The PDK used here is ASAP7 with modified .lib files: the timing, capacitance and power values were changed, while the .lef, .gds and wire RC files are unchanged. All results below are for the modified .lib, and differ from what the original PDK gives.

File: src/rtl/y_line_packer_if.sv
// Stream and Y SRAM write-port bundle for y_line_packer.
// The checksum member exists only when Y_PACK_CHECKSUM_EN is defined.
interface y_line_packer_if #(
  parameter int DATA_W = 16,
  parameter int WORDS  = 16,
  parameter int ADDR_W = 11
);
  logic                      start;
  logic [ADDR_W-1:0]         base_addr;
  logic [ADDR_W:0]           line_count;
  logic                      in_valid;
  logic [DATA_W-1:0]         in_data;
  logic                      in_ready;
  logic                      WE_Y;
  logic [ADDR_W-1:0]         yram_WriteAddress;
  logic [DATA_W*WORDS-1:0]   y_WriteBus;
  logic                      busy;
  logic                      done;
`ifdef Y_PACK_CHECKSUM_EN
  logic [DATA_W-1:0]         checksum;
`endif

  // Upstream feeder / controller side
  modport master (
    output start, base_addr, line_count, in_valid, in_data,
    input  in_ready, WE_Y, yram_WriteAddress, y_WriteBus, busy, done
`ifdef Y_PACK_CHECKSUM_EN
    , input checksum
`endif
  );

  // Packer side
  modport slave (
    input  start, base_addr, line_count, in_valid, in_data,
    output in_ready, WE_Y, yram_WriteAddress, y_WriteBus, busy, done
`ifdef Y_PACK_CHECKSUM_EN
    , output checksum
`endif
  );
endinterface

File: src/rtl/y_line_packer.sv
// Packs 16-bit Y elements into 256-bit lines and writes them to consecutive Y SRAM addresses.
// Optional running element checksum is enabled by defining Y_PACK_CHECKSUM_EN.
module y_line_packer #(
  parameter int DATA_W = 16,
  parameter int WORDS  = 16,
  parameter int ADDR_W = 11
) (
  input  logic            clock,
  input  logic            reset_n,
  y_line_packer_if.slave  yIf
);
  localparam int LINE_W = DATA_W * WORDS;
  localparam int K_W    = $clog2(WORDS);

  typedef enum logic [1:0] {IDLE, FILL, WRITE, DONE} stateT;

  stateT             stateReg, stateNext;
  logic [K_W-1:0]    kReg;
  logic [ADDR_W:0]   linesReg;
  logic [ADDR_W:0]   countReg;
  logic [ADDR_W:0]   linesInc;
  logic [ADDR_W-1:0] baseReg;
  logic [ADDR_W-1:0] addrReg;
  logic [LINE_W-1:0] lineReg;
  logic [LINE_W-1:0] lineNext;
  logic [LINE_W-1:0] busReg;
  logic              accept;
  logic              lastElem;
  logic              startAccept;

  assign accept      = (stateReg == FILL) && yIf.in_valid;
  assign lastElem    = accept && (kReg == K_W'(WORDS - 1));
  assign startAccept = (stateReg == IDLE) && yIf.start;
  assign linesInc    = linesReg + 1'b1;

  // Each lane only picks up the element whose index matches the fill counter.
  genvar gi;
  generate
    for (gi = 0; gi < WORDS; gi++) begin : g_lane
      assign lineNext[gi*DATA_W +: DATA_W] =
        (accept && (kReg == K_W'(gi))) ? yIf.in_data : lineReg[gi*DATA_W +: DATA_W];
    end
  endgenerate

  always_comb begin
    stateNext = stateReg;
    case (stateReg)
      IDLE:    if (yIf.start) stateNext = (yIf.line_count == '0) ? DONE : FILL;
      FILL:    if (lastElem) stateNext = WRITE;
      WRITE:   stateNext = (linesInc == countReg) ? DONE : FILL;
      DONE:    stateNext = IDLE;
      default: stateNext = IDLE;
    endcase
  end

  always_ff @(posedge clock or negedge reset_n) begin
    if (!reset_n) begin
      stateReg <= IDLE;
      kReg     <= '0;
      linesReg <= '0;
      countReg <= '0;
      baseReg  <= '0;
      addrReg  <= '0;
      lineReg  <= '0;
      busReg   <= '0;
    end else begin
      stateReg <= stateNext;
      if (startAccept) begin
        baseReg  <= yIf.base_addr;
        countReg <= yIf.line_count;
        kReg     <= '0;
        linesReg <= '0;
      end
      if (accept) begin
        kReg    <= kReg + 1'b1;
        lineReg <= lineNext;
      end
      // Address and bus are loaded once per line so they hold between writes.
      if (lastElem) begin
        busReg  <= lineNext;
        addrReg <= baseReg + linesReg[ADDR_W-1:0];
      end
      if (stateReg == WRITE) begin
        linesReg <= linesInc;
        kReg     <= '0;
      end
    end
  end

`ifdef Y_PACK_CHECKSUM_EN
  logic [DATA_W-1:0] sumReg;

  always_ff @(posedge clock or negedge reset_n) begin
    if (!reset_n) begin
      sumReg <= '0;
    end else if (startAccept) begin
      sumReg <= '0;
    end else if (accept) begin
      sumReg <= sumReg + yIf.in_data;
    end
  end

  assign yIf.checksum = sumReg;
`endif

  assign yIf.in_ready          = (stateReg == FILL);
  assign yIf.WE_Y              = (stateReg == WRITE);
  assign yIf.busy              = (stateReg != IDLE);
  assign yIf.done              = (stateReg == DONE);
  assign yIf.yram_WriteAddress = addrReg;
  assign yIf.y_WriteBus        = busReg;
endmodule

File: src/flat_wrapper.sv
// flat-port wrapper written by rule: the top's interface ports become plain ports
module y_line_packer_flat 
#(
  parameter int DATA_W = 16,
  parameter int WORDS  = 16,
  parameter int ADDR_W = 11
)
  (clock, reset_n, yIf_start, yIf_base_addr, yIf_line_count, yIf_in_valid, yIf_in_data, yIf_in_ready, yIf_WE_Y, yIf_yram_WriteAddress, yIf_y_WriteBus, yIf_busy, yIf_done);
  y_line_packer_if #(.DATA_W(DATA_W), .WORDS(WORDS), .ADDR_W(ADDR_W)) yIf_i ();
  input  logic clock;
  input  logic reset_n;
  input wire logic [$bits(yIf_i.start)-1:0] yIf_start;
  input wire logic [$bits(yIf_i.base_addr)-1:0] yIf_base_addr;
  input wire logic [$bits(yIf_i.line_count)-1:0] yIf_line_count;
  input wire logic [$bits(yIf_i.in_valid)-1:0] yIf_in_valid;
  input wire logic [$bits(yIf_i.in_data)-1:0] yIf_in_data;
  output wire logic [$bits(yIf_i.in_ready)-1:0] yIf_in_ready;
  output wire logic [$bits(yIf_i.WE_Y)-1:0] yIf_WE_Y;
  output wire logic [$bits(yIf_i.yram_WriteAddress)-1:0] yIf_yram_WriteAddress;
  output wire logic [$bits(yIf_i.y_WriteBus)-1:0] yIf_y_WriteBus;
  output wire logic [$bits(yIf_i.busy)-1:0] yIf_busy;
  output wire logic [$bits(yIf_i.done)-1:0] yIf_done;
  assign yIf_i.start = yIf_start;
  assign yIf_i.base_addr = yIf_base_addr;
  assign yIf_i.line_count = yIf_line_count;
  assign yIf_i.in_valid = yIf_in_valid;
  assign yIf_i.in_data = yIf_in_data;
  assign yIf_in_ready = yIf_i.in_ready;
  assign yIf_WE_Y = yIf_i.WE_Y;
  assign yIf_yram_WriteAddress = yIf_i.yram_WriteAddress;
  assign yIf_y_WriteBus = yIf_i.y_WriteBus;
  assign yIf_busy = yIf_i.busy;
  assign yIf_done = yIf_i.done;
  y_line_packer #(.DATA_W(DATA_W), .WORDS(WORDS), .ADDR_W(ADDR_W)) u_core (.clock(clock), .reset_n(reset_n), .yIf(yIf_i));
endmodule
File: config.mk
export PLATFORM = asap7
export DESIGN_NAME = y_line_packer_flat
export DESIGN_NICKNAME = d
export VERILOG_FILES = /design/src/rtl/y_line_packer_if.sv /design/src/rtl/y_line_packer.sv /design/src/flat_wrapper.sv
export SDC_FILE = /design/constraint.sdc
export NUM_CORES = 1
export LEC_CHECK = 0
export BC_NLDM_LIB_FILES = /design/modified/asap7sc7p5t_AO_RVT_FF_nldm_211120.lib /design/modified/asap7sc7p5t_INVBUF_RVT_FF_nldm_220122.lib /design/modified/asap7sc7p5t_OA_RVT_FF_nldm_211120.lib /design/modified/asap7sc7p5t_SIMPLE_RVT_FF_nldm_211120.lib /design/modified/asap7sc7p5t_SEQ_RVT_FF_nldm_220123.lib
export BUFFER_PORTS_ARGS = -buffer_cell BUFx2_ASAP7_75t_R
export CAP_MARGIN = 20
export CORE_MARGIN = 2
export CORE_UTILIZATION = 50
export CORNER = BC
export CTS_CLUSTER_SIZE = 14
export DETAILED_ROUTE_END_ITERATION = 10
export HOLD_SLACK_MARGIN = 15.0
export MAX_ROUTING_LAYER = M5
export PLACE_DENSITY = 0.72
export REMOVE_ABC_BUFFERS = 1
export SLEW_MARGIN = 20
export SYNTH_ARGS = -nofsm -noshare
export SYNTH_HDL_FRONTEND = slang
export SYNTH_SLANG_ARGS = --single-unit
File: constraint.sdc
# times in ps, capacitances in fF
create_clock -name clock -period 415 [get_ports clock]
set_input_delay 41.5 -clock clock [delete_from_list [all_inputs] [get_ports clock]]
set_output_delay 41.5 -clock clock [all_outputs]
set_load 5 [all_outputs]
File: asap7_excerpts/config.mk
# From asap7/config.mk (excerpt)
# A value set with ?= is a default, which the design's own settings replace.
export DONT_USE_CELLS          = *x1p*_ASAP7* *xp*_ASAP7*
export DONT_USE_CELLS          += SDF* ICG*
export IO_PLACER_H             ?= M4
export IO_PLACER_V             ?= M5
export MIN_ROUTING_LAYER       ?= M2
export MIN_CLK_ROUTING_LAYER   ?= M4
export MAX_ROUTING_LAYER       ?= M7
File: asap7_excerpts/tech.lef
# From asap7/lef/asap7_tech_1x_201209.lef (excerpt)
LAYER M1
  TYPE ROUTING ;
  DIRECTION VERTICAL ;
  PITCH 0.036 ;
  WIDTH 0.018 ;
END M1
LAYER M2
  TYPE ROUTING ;
  DIRECTION HORIZONTAL ;
  WIDTH 0.018 ;
  PITCH 0.045 0.036 ;
END M2
LAYER M3
  TYPE ROUTING ;
  DIRECTION VERTICAL ;
  PITCH 0.036 ;
  WIDTH 0.018 ;
END M3
LAYER M4
  TYPE ROUTING ;
  DIRECTION HORIZONTAL ;
  PITCH 0.048 ;
  WIDTH 0.024 ;
END M4
LAYER M5
  TYPE ROUTING ;
  DIRECTION VERTICAL ;
  PITCH 0.048 ;
  WIDTH 0.024 ;
END M5
LAYER M6
  TYPE ROUTING ;
  DIRECTION HORIZONTAL ;
  PITCH 0.064 ;
  WIDTH 0.032 ;
END M6
LAYER M7
  TYPE ROUTING ;
  DIRECTION VERTICAL ;
  PITCH 0.064 ;
  WIDTH 0.032 ;
  TYPE ROUTING ;
  DIRECTION VERTICAL ;
END M7
# From asap7/lef/asap7sc7p5t_28_R_1x_220121a.lef (excerpt)
SITE asap7sc7p5t
  CLASS CORE ;
  SIZE 0.054 BY 0.270 ;
END asap7sc7p5t
File: asap7_excerpts/setRC.tcl
# From asap7/setRC.tcl (excerpt)
# Resistance in kohm and capacitance in fF, per um of wire. Final timing uses extracted values instead.
set_layer_rc -layer M2 -resistance 4.62311E-02 -capacitance 1.84542E-01
set_layer_rc -layer M3 -resistance 3.63251E-02 -capacitance 1.53955E-01
set_layer_rc -layer M4 -resistance 2.03083E-02 -capacitance 1.89434E-01
set_layer_rc -layer M5 -resistance 1.93005E-02 -capacitance 1.71593E-01
set_layer_rc -layer M6 -resistance 1.18619E-02 -capacitance 1.76146E-01
set_layer_rc -layer M7 -resistance 1.25311E-02 -capacitance 1.47030E-01
set_wire_rc -signal -resistance 3.23151E-02 -capacitance 1.73323E-01
set_wire_rc -clock -resistance 5.13971E-02 -capacitance 1.44549E-01
File: asap7_excerpts/modified/cells.lib
/* Modified .lib (not the original ASAP7 values) */
/* Excerpt of the modified library that the flow read. It holds, for a selection of cell families,
   the type with the most instances after synthesis. It also covers part of the worst setup path
   after synthesis. Delay tables are given for some arcs of that path, cut to the rows and columns
   near its slews and loads. Of an arc's conditions, only those that set its delay on the path are
   kept. Further tables are examples, with their first few index points only. Units and nominal
   conditions, the same in each file, are given once. Other cells, attributes and tables are
   omitted. */
/* /design/modified/asap7sc7p5t_AO_RVT_FF_nldm_211120.lib (modified) */
library (asap7sc7p5t_AO_RVT_FF_nldm_211120) {
  delay_model : table_lookup;
  capacitive_load_unit (1,ff);
  leakage_power_unit : "1pW";
  time_unit : "1ps";
  voltage_unit : "1V";
  nom_voltage : 0.77;
  lu_table_template (delay_template_7x7_x1) {
    variable_1 : input_net_transition;
    variable_2 : total_output_net_capacitance;
  }
  power_lut_template (power_template_7x7_x1) {
    variable_1 : input_transition_time;
    variable_2 : total_output_net_capacitance;
  }
  cell (AO21x1_ASAP7_75t_R) {
    area : 0.08748;
    leakage_power () {
      value : 40.1874;
    }
    pin (Y) {
      direction : output;
      function : "(A1 * A2) + (B)";
      timing () {
        related_pin : "B";
        timing_sense : positive_unate;
        timing_type : combinational;
        when : "(!A1 * A2)";
        cell_fall (delay_template_7x7_x1) {
          index_1 ("5, 10, 20");
          index_2 ("0.72, 1.44");
          values ( \
            "20.8304, 23.8648", \
            "22.38, 25.4167", \
            "25.2831, 28.35" \
          );
        }
      }
      internal_power () {
        related_pin : "B";
        when : "(!A1 * !A2)";
        rise_power (power_template_7x7_x1) {
          index_1 ("5, 10, 20");
          index_2 ("0.72, 1.44");
          values ( \
            "0.138265, 0.14477", \
            "0.131626, 0.136978", \
            "0.127739, 0.132591" \
          );
        }
      }
    }
    pin (A1) {
      direction : input;
      capacitance : 0.719209;
    }
    pin (A2) {
      direction : input;
      capacitance : 0.735641;
    }
    pin (B) {
      direction : input;
      capacitance : 0.735977;
    }
  }
}
/* /design/modified/asap7sc7p5t_INVBUF_RVT_FF_nldm_220122.lib (modified) */
library (asap7sc7p5t_INVBUF_RVT_FF_nldm_211120) {
  lu_table_template (delay_template_7x7_x1) {
    variable_1 : input_net_transition;
    variable_2 : total_output_net_capacitance;
  }
  cell (BUFx2_ASAP7_75t_R) {
    area : 0.0729;
    leakage_power () {
      value : 73.062;
    }
    pin (Y) {
      direction : output;
      function : "A";
      timing () {
        related_pin : "A";
        timing_sense : positive_unate;
        timing_type : combinational;
        cell_rise (delay_template_7x7_x1) {
          index_1 ("5, 10, 20");
          index_2 ("1.44, 2.88");
          values ( \
            "10.3947, 12.2681", \
            "11.6438, 13.5123", \
            "13.8572, 15.7142" \
          );
        }
      }
    }
    pin (A) {
      direction : input;
      capacitance : 0.525108;
    }
  }
  cell (INVx1_ASAP7_75t_R) {
    area : 0.04374;
    leakage_power () {
      value : 17.2866;
    }
    pin (Y) {
      direction : output;
      function : "!A";
      timing () {
        related_pin : "A";
        timing_sense : negative_unate;
        timing_type : combinational;
        cell_rise (delay_template_7x7_x1) {
          index_1 ("20, 40, 80");
          index_2 ("0.72, 1.44, 2.88, 5.76, 11.52");
          values ( \
            "7.64398, 10.168, 14.1454, 20.8366, 34.0663", \
            "10.1927, 13.5399, 18.8678, 26.9356, 40.375", \
            "13.6998, 18.2954, 25.3977, 36.2589, 52.5303" \
          );
        }
      }
    }
    pin (A) {
      direction : input;
      capacitance : 0.642693;
    }
  }
}
/* /design/modified/asap7sc7p5t_OA_RVT_FF_nldm_211120.lib (modified) */
library (asap7sc7p5t_OA_RVT_FF_nldm_211120) {
  lu_table_template (delay_template_7x7_x1) {
    variable_1 : input_net_transition;
    variable_2 : total_output_net_capacitance;
  }
  power_lut_template (power_template_7x7_x1) {
    variable_1 : input_transition_time;
    variable_2 : total_output_net_capacitance;
  }
  cell (OA211x2_ASAP7_75t_R) {
    area : 0.11664;
    pin (Y) {
      direction : output;
      function : "(A1 * B * C) + (A2 * B * C)";
      timing () {
        related_pin : "B";
        timing_sense : positive_unate;
        timing_type : combinational;
        when : "(A1 * A2 * C)";
        cell_fall (delay_template_7x7_x1) {
          index_1 ("10, 20, 40");
          index_2 ("1.44, 2.88, 5.76");
          values ( \
            "35.5724, 39.3394, 45.3439", \
            "39.6697, 43.4421, 49.449", \
            "48.7874, 52.5175, 58.5172" \
          );
        }
      }
    }
    pin (A1) {
      direction : input;
      capacitance : 0.638576;
    }
    pin (A2) {
      direction : input;
      capacitance : 0.673094;
    }
    pin (B) {
      direction : input;
      capacitance : 0.51568;
    }
    pin (C) {
      direction : input;
      capacitance : 0.527768;
    }
  }
  cell (OA21x2_ASAP7_75t_R) {
    area : 0.10206;
    leakage_power () {
      value : 63.9322;
    }
    pin (Y) {
      direction : output;
      function : "(A1 * B) + (A2 * B)";
      internal_power () {
        related_pin : "B";
        when : "(!A1 * A2)";
        rise_power (power_template_7x7_x1) {
          index_1 ("5, 10, 20");
          index_2 ("1.44, 2.88, 5.76");
          values ( \
            "0.249843, 0.261405, 0.274289", \
            "0.243054, 0.253849, 0.267418", \
            "0.237581, 0.245306, 0.250064" \
          );
        }
      }
    }
    pin (A1) {
      direction : input;
      capacitance : 0.729661;
    }
    pin (A2) {
      direction : input;
      capacitance : 0.765218;
    }
    pin (B) {
      direction : input;
      capacitance : 0.750859;
    }
  }
}
/* /design/modified/asap7sc7p5t_SIMPLE_RVT_FF_nldm_211120.lib (modified) */
library (asap7sc7p5t_SIMPLE_RVT_FF_nldm_250407) {
  lu_table_template (delay_template_7x7) {
    variable_1 : input_net_transition;
    variable_2 : total_output_net_capacitance;
  }
  cell (AND2x2_ASAP7_75t_R) {
    area : 0.08748;
    cell_leakage_power : 45.6947;
    leakage_power () {
      value : 45.6947;
    }
    pin (Y) {
      direction : output;
      function : "(A * B)";
      timing () {
        related_pin : "A";
        timing_sense : positive_unate;
        timing_type : combinational;
        cell_rise (delay_template_7x7) {
          index_1 ("5, 10, 20");
          index_2 ("1.44, 2.88, 5.76");
          values ( \
            "18.0316, 21.1191, 26.4451", \
            "19.2351, 22.3197, 27.6387", \
            "21.3831, 24.484, 29.8188" \
          );
        }
      }
    }
    pin (A) {
      direction : input;
      capacitance : 0.565527;
    }
    pin (B) {
      direction : input;
      capacitance : 0.577011;
    }
  }
  cell (FAx1_ASAP7_75t_R) {
    area : 0.20412;
    cell_leakage_power : 85.8037;
    leakage_power () {
      value : 85.8037;
    }
    pin (CON) {
      direction : output;
      function : "(!A * !B) + (!A * !CI) + (!B * !CI)";
      timing () {
        related_pin : "B";
        timing_sense : negative_unate;
        timing_type : combinational;
        when : "(A * !CI)";
        cell_fall (delay_template_7x7) {
          index_1 ("20, 40");
          index_2 ("1.44, 2.88, 5.76");
          values ( \
            "22.4819, 29.3441, 42.7521", \
            "28.292, 36.1672, 49.7757" \
          );
        }
      }
    }
    pin (SN) {
      direction : output;
      function : "(A * B * !CI) + (A * !B * CI) + (!A * B * CI) + (!A * !B * !CI)";
    }
    pin (A) {
      direction : input;
      capacitance : 2.53367;
    }
    pin (B) {
      direction : input;
      capacitance : 2.78006;
    }
    pin (CI) {
      direction : input;
      capacitance : 2.0476;
    }
  }
  cell (NAND2x1_ASAP7_75t_R) {
    area : 0.08748;
    cell_leakage_power : 67.181;
    leakage_power () {
      value : 67.181;
    }
    pin (Y) {
      direction : output;
      function : "(!A) + (!B)";
      timing () {
        related_pin : "A";
        timing_sense : negative_unate;
        timing_type : combinational;
        cell_rise (delay_template_7x7) {
          index_1 ("5, 10");
          index_2 ("0.72, 1.44");
          values ( \
            "6.5917, 8.29362", \
            "7.98488, 9.69697" \
          );
        }
      }
    }
    pin (A) {
      direction : input;
      capacitance : 1.31636;
    }
    pin (B) {
      direction : input;
      capacitance : 1.31827;
    }
  }
  cell (NOR2x1_ASAP7_75t_R) {
    area : 0.08748;
    cell_leakage_power : 31.6523;
    leakage_power () {
      value : 31.6523;
    }
    pin (Y) {
      direction : output;
      function : "(!A * !B)";
      timing () {
        related_pin : "A";
        timing_sense : negative_unate;
        timing_type : combinational;
        cell_rise (delay_template_7x7) {
          index_1 ("5, 10, 20");
          index_2 ("0.72, 1.44");
          values ( \
            "6.72714, 8.60009", \
            "7.93548, 9.86821", \
            "9.49221, 11.7966" \
          );
        }
      }
    }
    pin (A) {
      direction : input;
      capacitance : 1.32912;
    }
    pin (B) {
      direction : input;
      capacitance : 1.34711;
    }
  }
  cell (OR2x2_ASAP7_75t_R) {
    area : 0.08748;
    pin (Y) {
      direction : output;
      function : "(A) + (B)";
      timing () {
        related_pin : "A";
        timing_sense : positive_unate;
        timing_type : combinational;
        cell_fall (delay_template_7x7) {
          index_1 ("10, 20");
          index_2 ("1.44, 2.88");
          values ( \
            "24.7505, 28.1631", \
            "27.857, 31.271" \
          );
        }
      }
    }
    pin (A) {
      direction : input;
      capacitance : 0.608566;
    }
    pin (B) {
      direction : input;
      capacitance : 0.606365;
    }
  }
  cell (OR3x1_ASAP7_75t_R) {
    area : 0.08748;
    cell_leakage_power : 52.4208;
    leakage_power () {
      value : 52.4208;
    }
    pin (Y) {
      direction : output;
      function : "(A) + (B) + (C)";
    }
    pin (A) {
      direction : input;
      capacitance : 0.692917;
    }
    pin (B) {
      direction : input;
      capacitance : 0.649978;
    }
    pin (C) {
      direction : input;
      capacitance : 0.685044;
    }
  }
  cell (TIEHIx1_ASAP7_75t_R) {
    area : 0.04374;
    cell_leakage_power : 0.752416;
    leakage_power () {
      value : 0.752416;
    }
    pin (H) {
      direction : output;
      function : "1";
    }
  }
  cell (XNOR2x2_ASAP7_75t_R) {
    area : 0.16038;
    cell_leakage_power : 77.1825;
    leakage_power () {
      value : 77.1825;
    }
    pin (Y) {
      direction : output;
      function : "(A * B) + (!A * !B)";
    }
    pin (A) {
      direction : input;
      capacitance : 0.995661;
    }
    pin (B) {
      direction : input;
      capacitance : 0.933193;
    }
  }
  cell (XOR2x2_ASAP7_75t_R) {
    area : 0.16038;
    pin (Y) {
      direction : output;
      function : "(A * !B) + (!A * B)";
      timing () {
        related_pin : "A";
        timing_sense : non_unate;
        timing_type : combinational;
        cell_rise (delay_template_7x7) {
          index_1 ("5, 10");
          index_2 ("1.44, 2.88");
          values ( \
            "25.818, 28.7075", \
            "27.458, 30.3521" \
          );
        }
      }
    }
    pin (A) {
      direction : input;
      capacitance : 0.91616;
    }
    pin (B) {
      direction : input;
      capacitance : 0.995201;
    }
  }
}
/* /design/modified/asap7sc7p5t_SEQ_RVT_FF_nldm_220123.lib (modified) */
library (asap7sc7p5t_SEQ_RVT_FF_nldm_220123) {
  lu_table_template (delay_template_7x7) {
    variable_1 : input_net_transition;
    variable_2 : total_output_net_capacitance;
  }
  power_lut_template (passive_power_template_7x1) {
    variable_1 : input_transition_time;
  }
  cell (DFFASRHQNx1_ASAP7_75t_R) {
    area : 0.37908;
    leakage_power () {
      value : 135.376;
    }
    pin (QN) {
      direction : output;
      function : "IQN";
      timing () {
        related_pin : "CLK";
        timing_sense : non_unate;
        timing_type : rising_edge;
        cell_fall (delay_template_7x7) {
          index_1 ("5, 10");
          index_2 ("2.88, 5.76");
          values ( \
            "64.0565, 77.2542", \
            "66.1635, 79.3571" \
          );
        }
      }
    }
    pin (CLK) {
      direction : input;
      capacitance : 0.633972;
      internal_power () {
        when : "(!D * !RESETN * !SETN * !QN)";
        rise_power (passive_power_template_7x1) {
          index_1 ("5, 10");
          values ( \
            "0.3345, 0.32966" \
          );
        }
      }
    }
    pin (D) {
      direction : input;
      capacitance : 0.785521;
    }
    pin (RESETN) {
      direction : input;
      capacitance : 1.01167;
    }
    pin (SETN) {
      direction : input;
      capacitance : 1.46722;
    }
    ff (IQN,IQNN) {
      clear : "!SETN";
      clocked_on : "CLK";
      next_state : "!D";
      preset : "!RESETN";
    }
  }
}
Results with the modified .lib:
# The excerpt's cells in the synthesized netlist
[synth_cells_by_type]
columns = ["cell", "count", "area_um2"]
rows = [
  ["DFFASRHQNx1", 548, 207.736],
  ["INVx1", 288, 12.597],
  ["AO21x1", 283, 24.757],
  ["NOR2x1", 275, 24.057],
  ["NAND2x1", 268, 23.445],
  ["OA21x2", 258, 26.331],
  ["BUFx2", 173, 12.612],
  ["XNOR2x2", 21, 3.368],
  ["XOR2x2", 13, 2.085],
  ["AND2x2", 12, 1.050],
  ["OR3x1", 10, 0.875],
  ["OR2x2", 7, 0.612],
  ["OA211x2", 4, 0.467],
  ["FAx1", 2, 0.408],
  ["TIEHIx1", 1, 0.044],
  ["other types (21)", 82, 9.798],
  ["total", 2245, 350.241],
]

# Slew, load and delay along the worst setup path after synthesis
# OpenSTA, ideal clock, no wires.
[synth_path_start]
kind = "reg-to-reg"
launch_clock_arrival_ps = 0.0
[synth_arcs]
columns = ["cell", "arc", "edges", "input_slew_ps", "load_fF", "arc_delay_ps", "out_arrival_ps"]
rows = [
  ["DFFASRHQNx1", "CLK -> QN", "rise -> fall", 0.0, 4.07, 67.4, 67.4],
  ["INVx1", "A -> Y", "fall -> rise", 44.5, 3.50, 21.4, 88.8],
  ["FAx1", "B -> CON", "rise -> fall", 27.1, 2.27, 28.7, 117.5],
  ["INVx1", "A -> Y", "fall -> rise", 39.5, 2.04, 15.7, 133.2],
  ["FAx1", "CI -> CON", "rise -> fall", 19.2, 2.32, 25.2, 158.4],
  ["MAJx2", "C -> Y", "fall -> fall", 38.5, 0.74, 29.5, 187.9],
  ["AO21x1", "B -> Y", "fall -> fall", 8.4, 1.25, 24.1, 212.0],
  ["OA211x2", "B -> Y", "fall -> fall", 13.8, 1.76, 38.0, 250.0],
  ["OR2x2", "A -> Y", "fall -> fall", 15.8, 0.92, 25.3, 275.3],
  ["XOR2x2", "A -> Y", "fall -> rise", 9.5, 0.77, 25.9, 301.3],
  ["OA21x2", "A2 -> Y", "rise -> rise", 7.8, 0.79, 19.4, 320.7],
]
[synth_path_end]
arrival_time_ps = 320.7
required_time_ps = 394.6
slack_ps = 73.9

Results with the modified .lib:
==> impl_metrics.py <==
metrics = {
    "die": {
        "fp.dieH_um": 30.5,
        "die_area_um2": 928,
        "core_area_um2": 692,
        "num_rows": 97,
        "start_util_pct": 50.6,
        "io_pins": 314,
        "die_w_um": 30.5,
    },
    "synth": {
        "yosys_warnings": 1,
        "ys_types": 36,
        "synthTopCellsByArea": "DFFASRHQNx1 59%, OA21x2 7.5%, AO21x1 7.1%",
        "syn_area_per_cell_um2": 0.156,
        "syn_inst": 2245,
        "yosys.area_share.adder_pct": 0.191,
        "syn_area_um2": 350,
        "yosysTopAreaCell": "DFFASRHQNx1",
        "ys_ff_latch": 548,
        "synth-simple-area-share_pct": 15.1,
        "synth-seq-area-share_pct": 59.3,
        "async_flop_share_pct": 100,
        "synth_comb_area_leader": "compound AO/OA/AOI/OAI gates",
        "synthFlopType": "DFFASRHQNx1",
        "synth_xor_area_share_pct": 1.61,
        "yosysTopAreaCellShare_pct": 59.3,
        "synth-compound-area-share_pct": 16.4,
    },
    "clock_tree": {
        "clock-sinks": 548,
        "h-tree-depth": 2,
        "cts_root_buf": "BUFx8",
        "clk_pin_slew_ps": 10,
        "clk_latency_ps": 58,
        "clk_path_buf_depth": 3,
        "cts_made_buffers": 45,
        "cts_tree": "done",
        "postCtsSetupRepairBufs": 0,
    },
    "pwr": {
        "ir_drop_v": 0.00653,
        "clock_power_share_pct": 38.6,
        "p_sw_w": 0.00174,
        "p_total_w": 0.00637,
        "p_int_w": 0.00464,
        "seqPwrFrac_pct": 38.0,
        "p_leak_nw": 169,
        "combPwrFrac_pct": 23.4,
        "powerDensity_nw_per_um2": 15200,
        "switching_share_pct": 27.2,
    },
    "worst_setup_path": {
        "reg2reg_slack_ps": 21,
        "r2r_start": "u_core.stateReg[0]",
        "start_kind": "register",
        "required_ps": 452,
        "crit_path_end_kind": "register",
        "path_class": "register to register",
        "cp.arrival_ps": 431,
        "cp_max_fo": 79,
        "critPathLaunch": "u_core.stateReg[0]",
    },
    "sta": {
        "worstMarginPinSlew_ps": 211,
        "layout_min_cycle_time_ps": 394,
        "worst_hold_slack_ps": 16.8,
        "maxSlewHeadroom_pct": 34.0,
        "rsz0062_at_grt": "false",
        "skew_ps": 5.62,
        "setup_viol_count_final": 0,
        "maxClockFrequency_mhz": 2540,
        "hold_viol_final": 0,
        "slew_violations": 0,
        "fin_crit_sh_pct": 95.0,
    },
    "global_route": {
        "grt_pass1_vias": 20486,
        "grt_usage_pct": 13.0,
        "grt_max_degree": 102,
        "grt_pass1_wl_mm": 12.0,
        "grt-ovfl-total": 0,
    },
    "placement": {
        "port_buffers": 313,
        "globalplace.congestion": 0.640,
        "dp_hpwl_mm": 5.34,
    },
    "hold_path": {
        "hold_path.class": "input port to asynchronous set/reset pin",
    },
    "drt": {
        "vias": 23000,
        "drc_errors": 0,
        "dr.pass1.iters": 5,
        "avgViaCountPerCell": 6.86,
        "drt_iter0_markers": 636,
        "wl_per_cell_um": 2.35,
        "ant_nets": 0,
        "drt-total-wl_mm": 7.89,
    },
    "finish": {
        "antenna_cells": 0,
        "num-fill-cells": 3405,
        "area_delta_synth_final_pct": 19.4,
        "layout.nets": 3152,
        "drive_above_1_share_pct": 26.3,
    },
    "status": {
        "run_status": "finished, final reports clean",
    },
    "run": {
        "drv_cap": 0,
    },
}
## layout make-up
cell class / count / area (um2) / area share (%)
sequential: 548 / 208 / 49.7
multi-input combinational: 1231 / 117 / 28.0
timing repair buffer: 445 / 34.8 / 8.31
tie: 548 / 24.0 / 5.73
clock buffer: 47 / 14.3 / 3.43
inverter: 288 / 12.6 / 3.01
tap: 243 / 7.09 / 1.69
clock inverter: 2 / 0.729 / 0.174
## per-layer routing
layer	routed length, um	vias to the layer above	track usage, %	part of all wire, %
M2	2840	12993	23.9	36
M5	257	0	1.94	3.3
M1	-	8121	-	-
M4	947	252	2.91	12
M6	0	0	-	0
M7	0	-	-	0
M3	3850	1634	20.1	49
## Yosys cell counts, types with 3 or more instances
cell / number
XOR2x2: 13
OAI21x1: 28
NOR2x1: 275
AO221x1: 3
AND4x1: 4
BUFx3: 3
AO21x1: 283
BUFx2: 173
AOI21x1: 6
INVx1: 288
NAND2x1: 268
OR4x1: 4
AND5x1: 5
OA21x2: 258
OR5x1: 4
OR2x2: 7
OA211x2: 4
AND2x2: 12
DFFASRHQNx1: 548
AND3x1: 9
XNOR2x2: 21
OR3x1: 10
## power groups by stage
stage / clock network (W) / logic, W / registers [W]
2_1_floorplan: 0 / 0.00117 / 0.00244
3_3_place_gp: 0 / 0.00136 / 0.00245
3_5_place_dp: 0 / 0.00139 / 0.00245
4_1_cts: 0.00247 / 0.00148 / 0.00242
5_1_grt: 0.00253 / 0.00155 / 0.00243
6_report: 0.00246 / 0.00149 / 0.00242
## sequential cells by signal, summed over array words and instances (netlist names)
| register | cells |
|---|---|
| u_core.lineReg | 240 |
| u_core.yIf.yram_WriteAddress | 11 |
| u_core.kReg | 4 |
| u_core.linesReg | 12 |
| u_core.countReg | 12 |
| u_core.baseReg | 11 |
| u_core.yIf.y_WriteBus | 256 |
| u_core.stateReg | 2 |
## per-stage QoR
step	std cells	utilization [%]	worst slack [ps]	cell area, um2	setup TNS, ps
3_5_place_dp	3224	57.4	56.8	397	0
6_report	3352	60.5	20.9	418	0
3_3_place_gp	3224	57.4	59.9	397	0
2_1_floorplan	2615	-	-985	361	-218680
4_1_cts	3352	60.5	52.0	418	0
5_1_grt	3352	60.5	31.6	418	0
## what timing repair did
action                                  4_1_cts  5_1_grt
endpoints found under the setup margin        0        0
endpoints found under the hold margin        89        0
hold buffers                                 79        0
## worst max-delay path, cell delays in order, from the launching register on
cell and delay (ps):
DFFASRHQNx1 71, BUFx3 22, OR5x1 69, OR2x6 59, BUFx24 29, NAND2x1 29
OA21x2 26
## logic make-up after synthesis
| logic type | after synthesis |
|---|---|
| AO/OA/AOI/OAI | 592 |
| other | 1 |
| XOR/XNOR | 35 |
| buffers and inverters | 465 |
| flip-flops | 548 |
| adder cells (fa/ha/maj) | 4 |
| AND/OR/NAND/NOR | 600 |
## worst paths after layout
| check | cells past startpoint | to |
|---|---|---|
| min in group clock | 3 | u_core.yIf.y_WriteBus[248] |
| worst min register to register | 1 | u_core.yIf.y_WriteBus[254] |
| worst max-delay path | 6 | u_core.yIf.y_WriteBus[127] |
| worst max register to register | 6 | u_core.yIf.y_WriteBus[127] |
| max in group asynchronous | 5 | u_core.yIf.y_WriteBus[74] |
| worst min-delay path | 5 | u_core.lineReg[184] |
## cell usage in the layout (no fill, tap or decap), types with 3 or more instances in the layout
master         n
OR2x2          6
OR4x1          4
AND3x1         8
BUFx2        390
OR5x1          4
OR3x1         10
BUFx16f       42
AND5x1         5
OA21x2       258
AO221x1        3
BUFx6f        17
OA211x2        4
OAI21x1       28
TIEHIx1      548
XNOR2x2       21
AO21x1       283
AND2x2        12
NAND2x1      268
INVx1        288
NOR2x1       274
BUFx3         35
XOR2x2        13
AOI21x1        6
BUFx8          7
AND4x1         4
DFFASRHQNx1  548
Note: power is estimated with default switching activity, not from simulation.
